Note: the PDK is modified. The flow below ran on ASAP7 with modified .lib files, in which the cells' delays, pin capacitances and power were randomly rescaled. The results are therefore not those of the original ASAP7. The other PDK files (.lef, .gds, wire RC) are unchanged.

<file path="config.mk">
export PLATFORM = asap7
export DESIGN_NAME = cmp_sar_reader
export DESIGN_NICKNAME = d
export VERILOG_FILES = /design/src/rtl/cmp_sar_reader.sv
export SDC_FILE = /design/constraint.sdc
export NUM_CORES = 1
export LEC_CHECK = 0
export ABC_CLOCK_PERIOD_IN_PS = 290
export BUFFER_PORTS_ARGS = -buffer_cell BUFx4_ASAP7_75t_R
export CAP_MARGIN = 20
export CORE_MARGIN = 1.5
export CORE_UTILIZATION = 50
export CORNER = TC
export CTS_BUF_LIST = BUFx2_ASAP7_75t_R
export DETAILED_ROUTE_END_ITERATION = 12
export PLACE_DENSITY_LB_ADDON = 0.08
export SETUP_SLACK_MARGIN = 15.0
export SYNTH_ARGS = -nofsm -noshare
export SYNTH_HDL_FRONTEND = slang
export SYNTH_SLANG_ARGS = --single-unit
export TC_NLDM_LIB_FILES = /design/modified/asap7sc7p5t_AO_RVT_TT_nldm_211120.lib /design/modified/asap7sc7p5t_INVBUF_RVT_TT_nldm_220122.lib /design/modified/asap7sc7p5t_OA_RVT_TT_nldm_211120.lib /design/modified/asap7sc7p5t_SIMPLE_RVT_TT_nldm_211120.lib /design/modified/asap7sc7p5t_SEQ_RVT_TT_nldm_220123.lib
</file>
<file path="constraint.sdc">
# times in ps, capacitances in fF
create_clock -name clk -period 290 [get_ports clk]
set_clock_uncertainty 15 [all_clocks]
set_input_delay 87 -clock clk [delete_from_list [all_inputs] [get_ports clk]]
set_output_delay 87 -clock clk [all_outputs]
set_load 1 [all_outputs]
</file>
<file path="src/rtl/cmp_sar_reader.sv">
// Successive-approximation reader for an external a>b comparator.
// Drives thresholds onto the comparator's B input and rebuilds the hidden
// A operand from the 1-bit greater-than answers, MSB first. An optional
// final probe checks the result against the comparator to flag
// non-monotone (approximate) comparator answers.
//
// Handshakes: a transfer happens on a rising clk edge where valid and ready
// are both high. start_ready is high only in IDLE, so the start transfer
// is start_valid & start_ready. out_valid, out_value and mono_err stay
// constant from the first DONE cycle until the out_valid & out_ready edge.
module cmp_sar_reader #(
  parameter int W       = 3,
  parameter int CMP_LAT = 0,
  parameter int VERIFY  = 1
) (
  input  logic         clk,
  input  logic         rst,
  input  logic         start_valid,
  output logic         start_ready,
  output logic [W-1:0] cmp_b,
  output logic         cmp_req,
  input  logic         cmp_gt,
  output logic         out_valid,
  input  logic         out_ready,
  output logic [W-1:0] out_value,
  output logic         mono_err,
  output logic [1:0]   dbg_state
);

  localparam int BW = (W > 1) ? $clog2(W) : 1;
  localparam int LW = (CMP_LAT > 0) ? $clog2(CMP_LAT + 1) : 1;

  typedef enum logic [1:0] {
    S_IDLE   = 2'd0,
    S_PROBE  = 2'd1,
    S_VERIFY = 2'd2,
    S_DONE   = 2'd3
  } state_t;

  state_t         state_q, state_n;
  logic [W-1:0]   res_q, res_n;
  logic [W-1:0]   cmp_b_q, cmp_b_n;
  logic [BW-1:0]  bit_q, bit_n;
  logic [LW-1:0]  wcnt_q, wcnt_n;
  logic           err_q, err_n;

  logic [W-1:0]   one;
  logic [W-1:0]   trial;
  logic [W-1:0]   res_sel;
  logic [W-1:0]   next_trial;
  logic           settled;

  // Trial arithmetic for the bit under test; next_trial is only used when bit_q > 0.
  always_comb begin
    one        = W'(1);
    trial      = res_q | (one << bit_q);
    res_sel    = cmp_gt ? trial : res_q;
    next_trial = res_sel | (one << (bit_q - BW'(1)));
    settled    = (int'(wcnt_q) >= CMP_LAT);
  end

  // Next-state and datapath updates; every probe waits CMP_LAT cycles before sampling.
  always_comb begin
    state_n = state_q;
    res_n   = res_q;
    cmp_b_n = cmp_b_q;
    bit_n   = bit_q;
    wcnt_n  = wcnt_q;
    err_n   = err_q;
    case (state_q)
      S_IDLE: begin
        if (start_valid) begin
          res_n   = '0;
          bit_n   = BW'(W - 1);
          cmp_b_n = (one << (W - 1)) - one;
          wcnt_n  = '0;
          err_n   = 1'b0;
          state_n = S_PROBE;
        end
      end
      S_PROBE: begin
        if (!settled) begin
          wcnt_n = wcnt_q + LW'(1);
        end else begin
          res_n  = res_sel;
          wcnt_n = '0;
          if (bit_q != '0) begin
            bit_n   = bit_q - BW'(1);
            cmp_b_n = next_trial - one;
          end else if (VERIFY != 0) begin
            cmp_b_n = res_sel;
            state_n = S_VERIFY;
          end else begin
            cmp_b_n = '0;
            state_n = S_DONE;
          end
        end
      end
      S_VERIFY: begin
        if (!settled) begin
          wcnt_n = wcnt_q + LW'(1);
        end else begin
          // A > res contradicts the answers that produced res.
          err_n   = cmp_gt;
          cmp_b_n = '0;
          state_n = S_DONE;
        end
      end
      S_DONE: begin
        if (out_ready) state_n = S_IDLE;
      end
      default: state_n = S_IDLE;
    endcase
  end

  // State and datapath registers with synchronous reset.
  always_ff @(posedge clk) begin
    if (rst) begin
      state_q <= S_IDLE;
      res_q   <= '0;
      cmp_b_q <= '0;
      bit_q   <= '0;
      wcnt_q  <= '0;
      err_q   <= 1'b0;
    end else begin
      state_q <= state_n;
      res_q   <= res_n;
      cmp_b_q <= cmp_b_n;
      bit_q   <= bit_n;
      wcnt_q  <= wcnt_n;
      err_q   <= err_n;
    end
  end

  // Outputs decoded from registered state.
  always_comb begin
    start_ready = (state_q == S_IDLE);
    cmp_req     = (state_q == S_PROBE) || (state_q == S_VERIFY);
    out_valid   = (state_q == S_DONE);
    cmp_b       = cmp_b_q;
    out_value   = res_q;
    mono_err    = err_q;
    dbg_state   = state_q;
  end

endmodule
</file>
<file path="asap7_excerpts/config.mk">
# Some lines of asap7/config.mk
# The design's config.mk overrides what is set with ?=.
export DONT_USE_CELLS          = *x1p*_ASAP7* *xp*_ASAP7*
export DONT_USE_CELLS          += SDF* ICG*
export PLACE_DENSITY ?= 0.60
export MIN_ROUTING_LAYER       ?= M2
export MIN_CLK_ROUTING_LAYER   ?= M4
export MAX_ROUTING_LAYER       ?= M7
</file>
<file path="asap7_excerpts/tech.lef">
# Some lines of asap7/lef/asap7_tech_1x_201209.lef
LAYER M1
  TYPE ROUTING ;
  DIRECTION VERTICAL ;
  PITCH 0.036 ;
  WIDTH 0.018 ;
END M1
LAYER M2
  TYPE ROUTING ;
  DIRECTION HORIZONTAL ;
  WIDTH 0.018 ;
  PITCH 0.045 0.036 ;
END M2
LAYER M3
  TYPE ROUTING ;
  DIRECTION VERTICAL ;
  PITCH 0.036 ;
  WIDTH 0.018 ;
END M3
LAYER M4
  TYPE ROUTING ;
  DIRECTION HORIZONTAL ;
  PITCH 0.048 ;
  WIDTH 0.024 ;
END M4
LAYER M5
  TYPE ROUTING ;
  DIRECTION VERTICAL ;
  PITCH 0.048 ;
  WIDTH 0.024 ;
END M5
LAYER M6
  TYPE ROUTING ;
  DIRECTION HORIZONTAL ;
  PITCH 0.064 ;
  WIDTH 0.032 ;
END M6
LAYER M7
  TYPE ROUTING ;
  DIRECTION VERTICAL ;
  PITCH 0.064 ;
  WIDTH 0.032 ;
  TYPE ROUTING ;
  DIRECTION VERTICAL ;
END M7
# Some lines of asap7/lef/asap7sc7p5t_28_R_1x_220121a.lef
SITE asap7sc7p5t
  CLASS CORE ;
  SIZE 0.054 BY 0.270 ;
END asap7sc7p5t
</file>
<file path="asap7_excerpts/setRC.tcl">
# Some lines of asap7/setRC.tcl
# Resistance in kohm and capacitance in fF, per um of wire. Final timing uses extracted values instead.
set_layer_rc -layer M2 -resistance 4.62311E-02 -capacitance 1.84542E-01
set_layer_rc -layer M3 -resistance 3.63251E-02 -capacitance 1.53955E-01
set_layer_rc -layer M4 -resistance 2.03083E-02 -capacitance 1.89434E-01
set_layer_rc -layer M5 -resistance 1.93005E-02 -capacitance 1.71593E-01
set_layer_rc -layer M6 -resistance 1.18619E-02 -capacitance 1.76146E-01
set_layer_rc -layer M7 -resistance 1.25311E-02 -capacitance 1.47030E-01
set_wire_rc -signal -resistance 3.23151E-02 -capacitance 1.73323E-01
set_wire_rc -clock -resistance 5.13971E-02 -capacitance 1.44549E-01
</file>
<file path="asap7_excerpts/modified/cells.lib">
/* modified .lib (not the original values) */
/* Excerpt of the modified library that the flow read. Cells: for some kinds of gate, the type with
   the most total area after synthesis (run 1). Some cells of the worst setup path after layout (run
   1) are included. Delay tables are given for some arcs of that path, cut to the rows and columns
   near its slews and loads. The other tables are samples, cut to their first index points. All
   files have the units and conditions of the first. Everything else is left out. */
/* /design/modified/asap7sc7p5t_AO_RVT_TT_nldm_211120.lib (modified) */
library (asap7sc7p5t_AO_RVT_TT_nldm_211120) {
  delay_model : table_lookup;
  capacitive_load_unit (1,ff);
  leakage_power_unit : "1pW";
  time_unit : "1ps";
  voltage_unit : "1V";
  input_threshold_pct_fall : 50;
  input_threshold_pct_rise : 50;
  nom_voltage : 0.7;
  output_threshold_pct_fall : 50;
  output_threshold_pct_rise : 50;
  slew_lower_threshold_pct_fall : 10;
  slew_lower_threshold_pct_rise : 10;
  slew_upper_threshold_pct_fall : 90;
  slew_upper_threshold_pct_rise : 90;
  lu_table_template (delay_template_7x7_x1) {
    variable_1 : input_net_transition;
    variable_2 : total_output_net_capacitance;
  }
  power_lut_template (power_template_7x7_x1) {
    variable_1 : input_transition_time;
    variable_2 : total_output_net_capacitance;
  }
  cell (AO21x1_ASAP7_75t_R) {
    area : 0.08748;
    leakage_power () {
      value : 141.96;
    }
    pin (Y) {
      direction : output;
      function : "(A1 * A2) + (B)";
      timing () {
        related_pin : "A1";
        timing_sense : positive_unate;
        timing_type : combinational;
        cell_rise (delay_template_7x7_x1) {
          index_1 ("5, 10, 20");
          index_2 ("0.72, 1.44");
          values ( \
            "22.2136, 26.5736", \
            "23.6896, 28.0475", \
            "26.4009, 30.7634" \
          );
        }
      }
      internal_power () {
        related_pin : "B";
        when : "(!A1 * !A2)";
        rise_power (power_template_7x7_x1) {
          index_1 ("5, 10");
          index_2 ("0.72, 1.44, 2.88");
          values ( \
            "0.121286, 0.126151, 0.130134", \
            "0.116294, 0.120884, 0.125014" \
          );
        }
      }
    }
    pin (A1) {
      direction : input;
      capacitance : 0.505983;
    }
    pin (A2) {
      direction : input;
      capacitance : 0.518718;
    }
    pin (B) {
      direction : input;
      capacitance : 0.519371;
    }
  }
}
/* /design/modified/asap7sc7p5t_INVBUF_RVT_TT_nldm_220122.lib (modified) */
library (asap7sc7p5t_INVBUF_RVT_TT_nldm_211120) {
  lu_table_template (delay_template_7x7_x1) {
    variable_1 : input_net_transition;
    variable_2 : total_output_net_capacitance;
  }
  cell (BUFx12f_ASAP7_75t_R) {
    area : 0.26244;
    leakage_power () {
      value : 597.538;
    }
    pin (Y) {
      direction : output;
      function : "A";
    }
    pin (A) {
      direction : input;
      capacitance : 2.06173;
    }
  }
  cell (BUFx3_ASAP7_75t_R) {
    area : 0.08748;
    pin (Y) {
      direction : output;
      function : "A";
      timing () {
        related_pin : "A";
        timing_sense : positive_unate;
        timing_type : combinational;
        cell_rise (delay_template_7x7_x1) {
          index_1 ("40, 80");
          index_2 ("2.88, 5.76, 11.52");
          values ( \
            "20.4904, 23.6005, 29.3664", \
            "25.7384, 28.8774, 34.6478" \
          );
        }
      }
    }
    pin (A) {
      direction : input;
      capacitance : 0.554039;
    }
  }
  cell (BUFx4_ASAP7_75t_R) {
    area : 0.10206;
    pin (Y) {
      direction : output;
      function : "A";
      timing () {
        related_pin : "A";
        timing_sense : positive_unate;
        timing_type : combinational;
        cell_fall (delay_template_7x7_x1) {
          index_1 ("5, 10, 20");
          index_2 ("2.88, 5.76, 11.52");
          values ( \
            "19.151, 21.8129, 26.1479", \
            "20.3627, 23.0091, 27.3449", \
            "22.9749, 25.6304, 29.9683" \
          );
        }
      }
    }
    pin (A) {
      direction : input;
      capacitance : 0.474101;
    }
  }
  cell (INVx1_ASAP7_75t_R) {
    area : 0.04374;
    leakage_power () {
      value : 62.4137;
    }
    pin (Y) {
      direction : output;
      function : "!A";
    }
    pin (A) {
      direction : input;
      capacitance : 0.787309;
    }
  }
  cell (INVx4_ASAP7_75t_R) {
    area : 0.08748;
    pin (Y) {
      direction : output;
      function : "!A";
      timing () {
        related_pin : "A";
        timing_sense : negative_unate;
        timing_type : combinational;
        cell_fall (delay_template_7x7_x1) {
          index_1 ("10, 20, 40");
          index_2 ("2.88, 5.76, 11.52");
          values ( \
            "9.68575, 13.0047, 19.1831", \
            "12.6905, 17.11, 23.9123", \
            "16.6208, 22.8006, 31.9526" \
          );
        }
      }
    }
    pin (A) {
      direction : input;
      capacitance : 2.96729;
    }
  }
}
/* /design/modified/asap7sc7p5t_OA_RVT_TT_nldm_211120.lib (modified) */
library (asap7sc7p5t_OA_RVT_TT_nldm_211120) {
  lu_table_template (delay_template_7x7_x1) {
    variable_1 : input_net_transition;
    variable_2 : total_output_net_capacitance;
  }
  power_lut_template (power_template_7x7_x1) {
    variable_1 : input_transition_time;
    variable_2 : total_output_net_capacitance;
  }
  cell (OA21x2_ASAP7_75t_R) {
    area : 0.10206;
    leakage_power () {
      value : 126.254;
    }
    pin (Y) {
      direction : output;
      function : "(A1 * B) + (A2 * B)";
      timing () {
        related_pin : "A1";
        timing_sense : positive_unate;
        timing_type : combinational;
        cell_rise (delay_template_7x7_x1) {
          index_1 ("5, 10");
          index_2 ("1.44, 2.88");
          values ( \
            "17.2486, 20.2644", \
            "18.4923, 21.5061" \
          );
        }
      }
      internal_power () {
        related_pin : "B";
        when : "(!A1 * A2)";
        rise_power (power_template_7x7_x1) {
          index_1 ("5, 10, 20");
          index_2 ("1.44, 2.88");
          values ( \
            "0.276328, 0.289681", \
            "0.270437, 0.283387", \
            "0.263779, 0.269775" \
          );
        }
      }
    }
    pin (A1) {
      direction : input;
      capacitance : 0.660074;
    }
    pin (A2) {
      direction : input;
      capacitance : 0.69602;
    }
    pin (B) {
      direction : input;
      capacitance : 0.681458;
    }
  }
}
/* /design/modified/asap7sc7p5t_SIMPLE_RVT_TT_nldm_211120.lib (modified) */
library (asap7sc7p5t_SIMPLE_RVT_TT_nldm_211120) {
  lu_table_template (delay_template_7x7_x1) {
    variable_1 : input_net_transition;
    variable_2 : total_output_net_capacitance;
  }
  cell (AND2x2_ASAP7_75t_R) {
    area : 0.08748;
    leakage_power () {
      value : 125.82;
    }
    pin (Y) {
      direction : output;
      function : "(A * B)";
      timing () {
        related_pin : "A";
        timing_sense : positive_unate;
        timing_type : combinational;
        cell_rise (delay_template_7x7_x1) {
          index_1 ("5, 10");
          index_2 ("1.44, 2.88, 5.76");
          values ( \
            "18.6405, 22.0778, 28.0498", \
            "19.8025, 23.2294, 29.2244" \
          );
        }
      }
    }
    pin (A) {
      direction : input;
      capacitance : 0.546158;
    }
    pin (B) {
      direction : input;
      capacitance : 0.594744;
    }
  }
  cell (NAND2x1_ASAP7_75t_R) {
    area : 0.08748;
    leakage_power () {
      value : 118.606;
    }
    pin (Y) {
      direction : output;
      function : "(!A) + (!B)";
      timing () {
        related_pin : "A";
        timing_sense : negative_unate;
        timing_type : combinational;
        cell_rise (delay_template_7x7_x1) {
          index_1 ("5, 10, 20");
          index_2 ("0.72, 1.44");
          values ( \
            "12.5563, 16.143", \
            "14.6319, 18.3363", \
            "19.0583, 22.6929" \
          );
        }
      }
    }
    pin (A) {
      direction : input;
      capacitance : 0.891165;
    }
    pin (B) {
      direction : input;
      capacitance : 0.891298;
    }
  }
  cell (NOR2x1_ASAP7_75t_R) {
    area : 0.08748;
    leakage_power () {
      value : 107.502;
    }
    pin (Y) {
      direction : output;
      function : "(!A * !B)";
      timing () {
        related_pin : "A";
        timing_sense : negative_unate;
        timing_type : combinational;
        cell_rise (delay_template_7x7_x1) {
          index_1 ("5, 10, 20");
          index_2 ("0.72, 1.44, 2.88");
          values ( \
            "10.5406, 13.727, 20.0043", \
            "12.2483, 15.4599, 21.7698", \
            "14.9596, 18.5332, 24.877" \
          );
        }
      }
    }
    pin (A) {
      direction : input;
      capacitance : 1.15156;
    }
    pin (B) {
      direction : input;
      capacitance : 1.16976;
    }
  }
  cell (OR4x1_ASAP7_75t_R) {
    area : 0.10206;
    leakage_power () {
      value : 59.514;
    }
    pin (Y) {
      direction : output;
      function : "(A) + (B) + (C) + (D)";
      timing () {
        related_pin : "A";
        timing_sense : positive_unate;
        timing_type : combinational;
        cell_rise (delay_template_7x7_x1) {
          index_1 ("5, 10, 20");
          index_2 ("0.72, 1.44");
          values ( \
            "9.85244, 12.0904", \
            "11.0897, 13.3171", \
            "13.2176, 15.4463" \
          );
        }
      }
    }
    pin (A) {
      direction : input;
      capacitance : 0.637907;
    }
    pin (B) {
      direction : input;
      capacitance : 0.590485;
    }
    pin (C) {
      direction : input;
      capacitance : 0.586121;
    }
    pin (D) {
      direction : input;
      capacitance : 0.606938;
    }
  }
  cell (XOR2x2_ASAP7_75t_R) {
    area : 0.16038;
    leakage_power () {
      value : 258.439;
    }
    pin (Y) {
      direction : output;
      function : "(A * !B) + (!A * B)";
      timing () {
        related_pin : "A";
        timing_sense : positive_unate;
        timing_type : combinational;
        when : "!B";
        cell_rise (delay_template_7x7_x1) {
          index_1 ("5, 10, 20");
          index_2 ("1.44, 2.88");
          values ( \
            "19.2618, 22.5285", \
            "20.2705, 23.5349", \
            "22.1408, 25.39" \
          );
        }
      }
    }
    pin (A) {
      direction : input;
      capacitance : 0.948462;
    }
    pin (B) {
      direction : input;
      capacitance : 1.00119;
    }
  }
}
/* /design/modified/asap7sc7p5t_SEQ_RVT_TT_nldm_220123.lib (modified) */
library (asap7sc7p5t_SEQ_RVT_TT_nldm_220123) {
  lu_table_template (delay_template_7x7) {
    variable_1 : input_net_transition;
    variable_2 : total_output_net_capacitance;
  }
  power_lut_template (passive_power_template_7x1) {
    variable_1 : input_transition_time;
  }
  cell (DFFHQNx1_ASAP7_75t_R) {
    area : 0.2916;
    leakage_power () {
      value : 257.305;
    }
    pin (QN) {
      direction : output;
      function : "IQN";
      timing () {
        related_pin : "CLK";
        timing_sense : non_unate;
        timing_type : rising_edge;
        cell_rise (delay_template_7x7) {
          index_1 ("10, 20");
          index_2 ("5.76, 11.52, 23.04");
          values ( \
            "65.7656, 86.5642, 126.734", \
            "68.6343, 89.4326, 129.606" \
          );
        }
      }
    }
    pin (CLK) {
      direction : input;
      capacitance : 0.574431;
      internal_power () {
        when : "(!D * !QN)";
        fall_power (passive_power_template_7x1) {
          index_1 ("5, 10");
          values ( \
            "0.728773, 0.724414" \
          );
        }
      }
    }
    pin (D) {
      direction : input;
      capacitance : 0.676175;
    }
    ff (IQN,IQNN) {
      clocked_on : "CLK";
      next_state : "!D";
    }
  }
}
</file>
The following results are with the modified .lib, not the original.
# Cells and area after synthesis (run 1), for the excerpt's cell types
# synth_cells_by_type
lib_cell,count,area_um2
DFFHQNx1,11,3.208
OA21x2,15,1.531
AO21x1,6,0.525
NOR2x1,6,0.525
AND2x2,4,0.350
INVx1,8,0.350
BUFx12f,1,0.262
INVx4,3,0.262
NAND2x1,3,0.262
OR4x1,2,0.204
XOR2x2,1,0.160
BUFx3,1,0.087
types not in the excerpt (14),20,2.231
all cells,81,9.958

# Slew, load and delay along the final worst setup path (run 1)
# Extracted parasitics: loads include the wires, and delays are computed at the effective capacitance, not at the whole load.
# layout_launch
kind,register to output
launch_clock_arrival_ps,29.3
# layout_path_arcs
lib_cell,pins,edge_in_out,wire_delay_in_ps,in_slew_ps,output_load_fF,cell_delay_ps,t_out_ps
DFFHQNx1,CLK -> QN,rise -> rise,0.0,17.5,6.04,68.7,98.1
BUFx3,A -> Y,rise -> rise,0.4,57.0,7.32,27.2,125.7
INVx4,A -> Y,rise -> fall,0.4,19.8,4.95,15.5,141.6
BUFx4,A -> Y,fall -> fall,0.6,18.3,1.17,20.9,163.1
# layout_path_end
t_arrival_ps,163.2
required_ps,188.0
path_slack_ps,24.8

The following results are with the modified .lib, not the original.
==> flow_summary.yaml, run 1 <==
min_path:
  whs_path_depth: 2
  hp-start: "out_value[2]"
  holdPathEnd: "out_value[2]"
  hold_class: "reg -> reg"
detailed_routing:
  drt-initial-drc-count: 19
  vias: 733
  vias_per_cell: 5.60
  routed_wl_um: 183
  drt_pass1_iterations: 2
  routedWlPerCell_um: 1.40
  drc: 0
  drtAntennaViolNets: 0
die:
  dieArea_um2: 55.7
  io_pins: 17
  coreArea_um2: 19.1
  die_h_um: 7.46
  initial_core_util: 0.521
  dieWidth_um: 7.46
  rows: 16
worst_setup_path:
  cp_cell_sequence: "BUFx3 -> INVx4 -> BUFx4"
  required_ps: 188
  critical_path_class: "reg -> out"
  max_stage_delay_ps: 69
  worstRegToRegCells: 4
  cp_num_buf_inv: 3
  crit_family: "flip-flops"
  critPathSlowestCell: "DFFHQNx1"
  end_kind: "primary output"
  r2r_end: "cmp_b[1]"
  arrival_ps: 163
  regToRegSetupSlack_ps: 52
  cp-start-kind: "register"
  r2r-start: "bit_q[1]"
  cp_max_fo: 7
timing:
  relSlewSlack: 0.719
  drv_slew: 0
  finalCritPeriodShare: 0.914
  rsz0062_at_grt: "no"
  fin_setup_tns_ps: 0
  setup-violations-final: 0
  fin_crit_ps: 265
  worst_pin_slew_ps: 90.0
  fmax_ghz: 3.77
  hold_viol_final: 0
logic_synthesis:
  yosys_warnings: 1
  yosys_most_used_dff: "DFFHQNx1"
  netlist-cell-type-count: 26
  synth_area_per_cell_um2: 0.123
  yosysSeqAreaShare: 0.322
  synthArstFlopShare: 0
  synth_nets: 86
  synth_area_um2: 9.96
  synthCells: 81
  synth-seq-cells: 11
power_and_ir_drop:
  ir_worst_vdd_v: 0.00382
  power_leakage_nw: 11.0
  powerDensity_mw_per_mm2: 14100
  power_uw: 174
layout:
  postLayoutCoreUtil: 0.646
  synthToLayoutAreaGrowth_pct: 24.0
  final_layout_size_suffix_gt1_frac: 0.525
  fin_area_um2: 12.3
  layoutNonFillerInstCount: 131
  final_nets: 105
  fillCellCount: 120
  diodes: 0
place:
  hpwl_um: 145
  port_buffers: 16
  place_congestion: 0.502
  dp_cells: 127
  place_area_um2: 12.1
clock_tree:
  cts_setup_buffers: 0
  ctsResizeCount: 0
  postCtsHoldBufs: 0
  htreeDepth: 1
  cts_buffers: 3
  cts_tree: "built"
  clock-sinks: 11
  clkTransAtPathRegs_ps: 18
  clock_path_buffers: 2
  clockRootBuffer: "BUFx2"
  insertion_delay_ps: 30
global_routing:
  grt_pass1_wl_um: 315
  grt_overflow: 0
  track_usage: 0.0430
  grt_max_degree: 9
  grt_pass1_vias: 731
flow_run:
  drv_cap: 0
run_status:
  status: "completed"
-- power by group --
group / leakage (nW) / switching (mW) / internal, mW
Combinational: 8.03 / 0.0246 / 0.0404
Clock: 0.199 / 0.0172 / 0.0188
Sequential: 2.75 / 0.00656 / 0.0661
Total: 11.0 / 0.0483 / 0.125
-- worst max path at each step --
stage,startpoint,depth (start not counted),end,slack (ps)
after floorplan,rst,4,cmp_b[1],57
after global placement,start_valid,5,cmp_b[1],39
after detailed placement,start_valid,5,cmp_b[1],38
after CTS,dbg_state[0],3,dbg_state[0],25
after global routing,dbg_state[0],3,dbg_state[0],20
final,dbg_state[0],3,dbg_state[0],25
-- cell usage after synthesis (2+ instances only) --
library cell  count  share of area
INVx1             8          0.035
OR4x1             2          0.020
DFFHQNx1         11           0.32
AND2x2            4          0.035
OA21x2           15           0.15
OAI21x1           2          0.023
AND3x1            2          0.018
AND4x1            2          0.020
NAND2x1           3          0.026
AOI21x1           2          0.023
OA211x2           2          0.023
AO21x1            6          0.053
INVx4             3          0.026
NOR2x1            6          0.053
OR3x1             2          0.018
-- area by class of cell --
cell class / count / area (um^2) / area share
multi-input cells: 52 / 5.23 / 0.424
flip-flops and latches: 11 / 3.21 / 0.260
repair buffers: 19 / 1.90 / 0.153
well taps: 32 / 0.933 / 0.0756
inverters: 13 / 0.787 / 0.0638
clock buffers: 4 / 0.292 / 0.0236
-- through the flow --
| stage | setup slack (ps) | hold WS (ps) |
|---|---|---|
| after floorplan | 56.7 | 53.3 |
| after global placement | 38.6 | 55.3 |
| after detailed placement | 37.6 | 55.6 |
| after CTS | 25.4 | 55.9 |
| after global routing | 19.7 | 59.1 |
| final | 24.8 | 55.4 |
-- tightest hold or removal path, stage by stage, from the launching register on --
cell and delay [ps]:
DFFHQNx1 49, NOR2x1 15, OA21x2 19
-- layout by cell type, fill, tap and decap left out, drive strengths merged --
cell	instances
NOR2	7
NAND2	3
AO32	1
BUF	23
AND3	2
DFFHQN	11
AOI21	2
OR3	2
OA21	15
AND2	4
OR4	2
AO221	1
XOR2	1
OAI21	2
INV	13
AO21	6
AND4	2
OA211	2
-- registers in the layout, indices dropped and copies added (netlist names) --
name,cells
cmp_b,3
mono_err,1
out_value,3
bit_q,2
dbg_state,2
-- cell families (layout without fill, tap and decap cells) --
logic type      after synthesis  in the layout  share of synthesized area
flops                        11             11                      0.322
buf+inv                      18             36                      0.152
simple gates                 22             22                      0.205
xor+xnor                      1              1                     0.0161
compound gates               29             29                      0.305
-- per-layer routing --
layer / vias to the layer above / wire length [um] / track usage
M4: 13 / 18 / 0.0217
M2: 379 / 65 / 0.0824
M7: - / 0 / 0
M3: 34 / 90 / 0.0877
M6: 0 / 0 / 0
M5: 0 / 8 / 0.0177
M1: 307 / - / -
Note: power is estimated with default switching activity, not from simulation.
==> run 2, diff against run 1 <==
==> constraint.sdc (replaced) <==
# times in ps, capacitances in fF
create_clock -name clk -period 290 [get_ports clk]
set_clock_uncertainty 15 [all_clocks]
set_input_delay 58 -clock clk [delete_from_list [all_inputs] [get_ports clk]]
set_output_delay 58 -clock clk [all_outputs]
set_load 1 [all_outputs]
The following results are with the modified .lib, not the original.
==> flow_summary.yaml, run 2 (synthesized netlist as in run 1, its figures left out) <==
worst_setup_path:
  max_stage_delay_ps: 80
  cp_cell_sequence: "NAND2x1 -> OAI21x1 -> AND4x1 -> AO221x2"
  end_kind: "register"
  cp-start-kind: "register"
  critical_path_class: "reg -> reg"
  critPathLaunch: "bit_q[1]"
  critPathSlowestCell: "DFFHQNx1"
  required_ps: 299
  arrival_ps: 248
  r2r-start: "bit_q[1]"
  cp_max_fo: 8
detailed_routing:
  routed_wl_um: 180
  vias_per_cell: 5.67
  routedWlPerCell_um: 1.37
  drt_pass1_iterations: 2
  drt-initial-drc-count: 33
  vias: 743
  drtAntennaViolNets: 0
  drc: 0
clock_tree:
  postCtsHoldBufs: 0
  clkTransAtPathRegs_ps: 17
  cts_tree: "built"
  insertion_delay_ps: 30
  clock-sinks: 11
  cts_buffers: 3
  clock_path_buffers: 2
  clockRootBuffer: "BUFx2"
  htreeDepth: 1
  cts_setup_buffers: 0
  ctsResizeCount: 0
layout:
  fin_area_um2: 12.3
  postLayoutCoreUtil: 0.646
  final_nets: 105
  fillCellCount: 110
  synthToLayoutAreaGrowth_pct: 24.0
  final_common_cell: "BUFx4"
  final_layout_size_suffix_gt1_frac: 0.525
  layoutNonFillerInstCount: 131
  mostFrequentLayoutCells: "BUFx4, OA21x2, DFFHQNx1"
  diodes: 0
die:
  rows: 16
  dieArea_um2: 55.7
  dieWidth_um: 7.46
  coreArea_um2: 19.1
  die_h_um: 7.46
  io_pins: 17
  initial_core_util: 0.521
place:
  port_buffers: 16
  dp_cells: 127
  place_area_um2: 12.1
  dpl_worst_slack_ps: 57.8
  hpwl_um: 142
  place_congestion: 0.498
timing:
  layout_setup_ws_ps: 51.9
  fin_setup_tns_ps: 0
  fmax_ghz: 4.20
  finalCritPeriodShare: 0.821
  fin_crit_ps: 238
  hold_viol_final: 0
  setup-violations-final: 0
  drv_slew: 0
  rsz0062_at_grt: "no"
  relSlewSlack: 0.719
  worst_pin_slew_ps: 89.9
  fin_hold_ws_ps: 30.5
min_path:
  hold_class: "in -> reg"
  hp-start: "rst"
global_routing:
  grt_pass1_vias: 690
  grt_pass1_wl_um: 285
  grt_max_degree: 10
  grt_overflow: 0
  track_usage: 0.0409
flow_run:
  drv_cap: 0
power_and_ir_drop:
  power_uw: 173
  powerDensity_mw_per_mm2: 14000
  ir_worst_vdd_v: 0.00518
  power_leakage_nw: 11.0
run_status:
  status: "completed"
-- run 2: cell counts in the layout (fill, tap and decap cells not counted) --
Identical to the previous run, type by type.
-- run 2: critical path: cells and delay by family (launching register included) --
kind,cells,cell delay [ps]
flip-flops,1,80
AND/OR/NAND/NOR,2,75
AO/OA/AOI/OAI,2,61
-- run 2: final timing paths --
path	endpoint	slack [ps]	cells after the start
hold / removal	out_value[0]	30	2
hold reg to reg	out_value[2]	56	2
setup / recovery	cmp_b[1]	52	4
setup reg to reg	cmp_b[1]	52	4
-- run 2: metal layers --
metal	wire length, um	global-route usage	vias to the layer above
M3	86	0.0810	51
M1	-	-	307
M4	18	0.0203	15
M6	0	0	0
M2	65	0.0732	370
M5	10	0.0265	0
M7	0	0	-
-- run 2: cell type report --
type,count,area (um^2),share of cell area
multi-input combinational,52,5.23,0.424
tap,32,0.933,0.0756
timing repair buffer,19,1.90,0.153
inverter,13,0.787,0.0638
sequential,11,3.21,0.260
clock buffer,4,0.292,0.0236
-- run 2: where the power goes --
group          internal, mW  switching, mW  leakage, nW
clock network        0.0187         0.0169        0.199
logic                0.0404         0.0252         8.03
registers            0.0661        0.00590         2.75
==> run 3, diff against run 2 <==
--- a/config.mk
+++ b/config.mk
@@ -5,7 +5,7 @@
 export SDC_FILE = /design/constraint.sdc
 export NUM_CORES = 1
 export LEC_CHECK = 0
-export ABC_CLOCK_PERIOD_IN_PS = 290
+export ABC_CLOCK_PERIOD_IN_PS = 210
 export BUFFER_PORTS_ARGS = -buffer_cell BUFx4_ASAP7_75t_R
 export CAP_MARGIN = 20
 export CORE_MARGIN = 1.5
==> constraint.sdc (replaced) <==
# times in ps, capacitances in fF
create_clock -name clk -period 210 [get_ports clk]
set_clock_uncertainty 15 [all_clocks]
set_input_delay 42 -clock clk [delete_from_list [all_inputs] [get_ports clk]]
set_output_delay 42 -clock clk [all_outputs]
set_load 1 [all_outputs]
The following results are with the modified .lib, not the original.
==> flow_summary.yaml, run 3 (synthesized netlist as in run 1, its figures left out) <==
timing:
  fin_setup_tns_ps: 0
  fin_crit_ps: 199
  drv_slew: 0
  hold_viol_final: 0
  fin_hold_ws_ps: 14.7
  layout_setup_ws_ps: 11.0
  rsz0062_at_grt: "yes"
  relSlewSlack: 0.851
  finalCritPeriodShare: 0.947
  fmax_ghz: 5.03
  worst_pin_slew_ps: 47.6
  setup-violations-final: 0
layout:
  synthToLayoutAreaGrowth_pct: 42.6
  fillCellCount: 102
  diodes: 0
  final_common_cell: "OA21x2"
  final_layout_size_suffix_gt1_frac: 0.605
  fin_area_um2: 14.2
  mostFrequentLayoutCells: "OA21x2, BUFx4, BUFx3"
  postLayoutCoreUtil: 0.742
  final_nets: 120
place:
  dpl_worst_slack_ps: 7.72
  hpwl_um: 156
  place_area_um2: 12.7
  port_buffers: 16
  place_congestion: 0.514
clock_tree:
  cts_buffers: 3
  cts_tree: "built"
  htreeDepth: 1
  clockRootBuffer: "BUFx2"
  postCtsHoldBufs: 0
  insertion_delay_ps: 29
  clkTransAtPathRegs_ps: 17
  clock_path_buffers: 2
  clock-sinks: 11
worst_setup_path:
  cp_max_fo: 3
  end_kind: "primary output"
  arrival_ps: 142
  critical_path_class: "reg -> out"
  cp-start-kind: "register"
  critPathSlowestCell: "DFFHQNx2"
  cp_cell_sequence: "BUFx6f -> XOR2x2 -> BUFx6f"
  crit_top_cell: "BUFx6f"
  max_stage_delay_ps: 57
  required_ps: 153
  regToRegSetupSlack_ps: 15
detailed_routing:
  vias_per_cell: 5.64
  routed_wl_um: 202
  drt-initial-drc-count: 22
  drtAntennaViolNets: 0
  vias: 823
  drc: 0
  routedWlPerCell_um: 1.38
  drt_pass1_iterations: 2
power_and_ir_drop:
  ir_worst_vdd_v: 0.00678
  powerDensity_mw_per_mm2: 18900
  power_leakage_nw: 13.4
die:
  coreArea_um2: 19.1
  dieWidth_um: 7.46
  die_h_um: 7.46
  dieArea_um2: 55.7
  rows: 16
  io_pins: 17
  initial_core_util: 0.521
global_routing:
  gr-usage-m4: 0.0203
  grt_busiest_layer: "M3"
  grt_max_degree: 9
  grt_overflow: 0
  grt_pass1_vias: 793
  track_usage: 0.0471
  grt_pass1_wl_um: 343
  grtUsagem2: 0.0915
  use_m3: 0.0970
run_status:
  status: "completed"
flow_run:
  drv_cap: 0
min_path:
  hold_class: "in -> reg"
-- run 3: changes by cell type in the layout (fill, tap and decap cells not counted), sizes merged --
| cell | previous run | this run |
|---|---|---|
| BUF | 23 | 38 |
-- run 3: worst max-delay path: cells and delay by family (launching register included) --
kind	cells	cell delay, ps
xor gates and xnor gates	1	28
DFF	1	57
buffers and inverters	2	28
-- run 3: repair_timing --
action,CTS,global route
setup buffers,10,0
gates resized for setup,5,3
pin swaps,1,0
setup endpoints to repair,6,6
-- run 3: routing by layer --
layer	wire, um	share of wire	vias up
M3	100	0.50	39
M1	-	-	337
M2	79	0.39	433
M5	8	0.040	0
M4	14	0.069	14
M6	0	0	0
M7	0	0	-
-- run 3: metrics by stage --
step                power, mW  cells
floorplan               0.176     81
global placement        0.204    132
detailed placement      0.204    132
CTS                     0.269    146
global route            0.277    146
finish                  0.269    146
-- run 3: area by class of cell --
type,instances,area [um^2],share of cell area
tap,32,0.933,0.0657
timing repair buffer,34,3.59,0.253
multi-input combinational,52,5.35,0.377
clock buffer,4,0.292,0.0205
inverter,13,0.816,0.0575
sequential,11,3.22,0.227
-- run 3: final timing paths --
| check | depth (start not counted) | to | start |
|---|---|---|---|
| max | 3 | cmp_req | dbg_state[0] |
| min | 2 | bit_q[1] | rst |
| max reg2reg | 4 | cmp_b[1] | out_value[1] |
| min reg2reg | 2 | dbg_state[0] | dbg_state[1] |
-- run 3: where the power goes --
| part | internal (mW) | switching (mW) |
|---|---|---|
| clock | 0.0259 | 0.0228 |
| sequential | 0.0916 | 0.00301 |
| combinational | 0.0805 | 0.0453 |
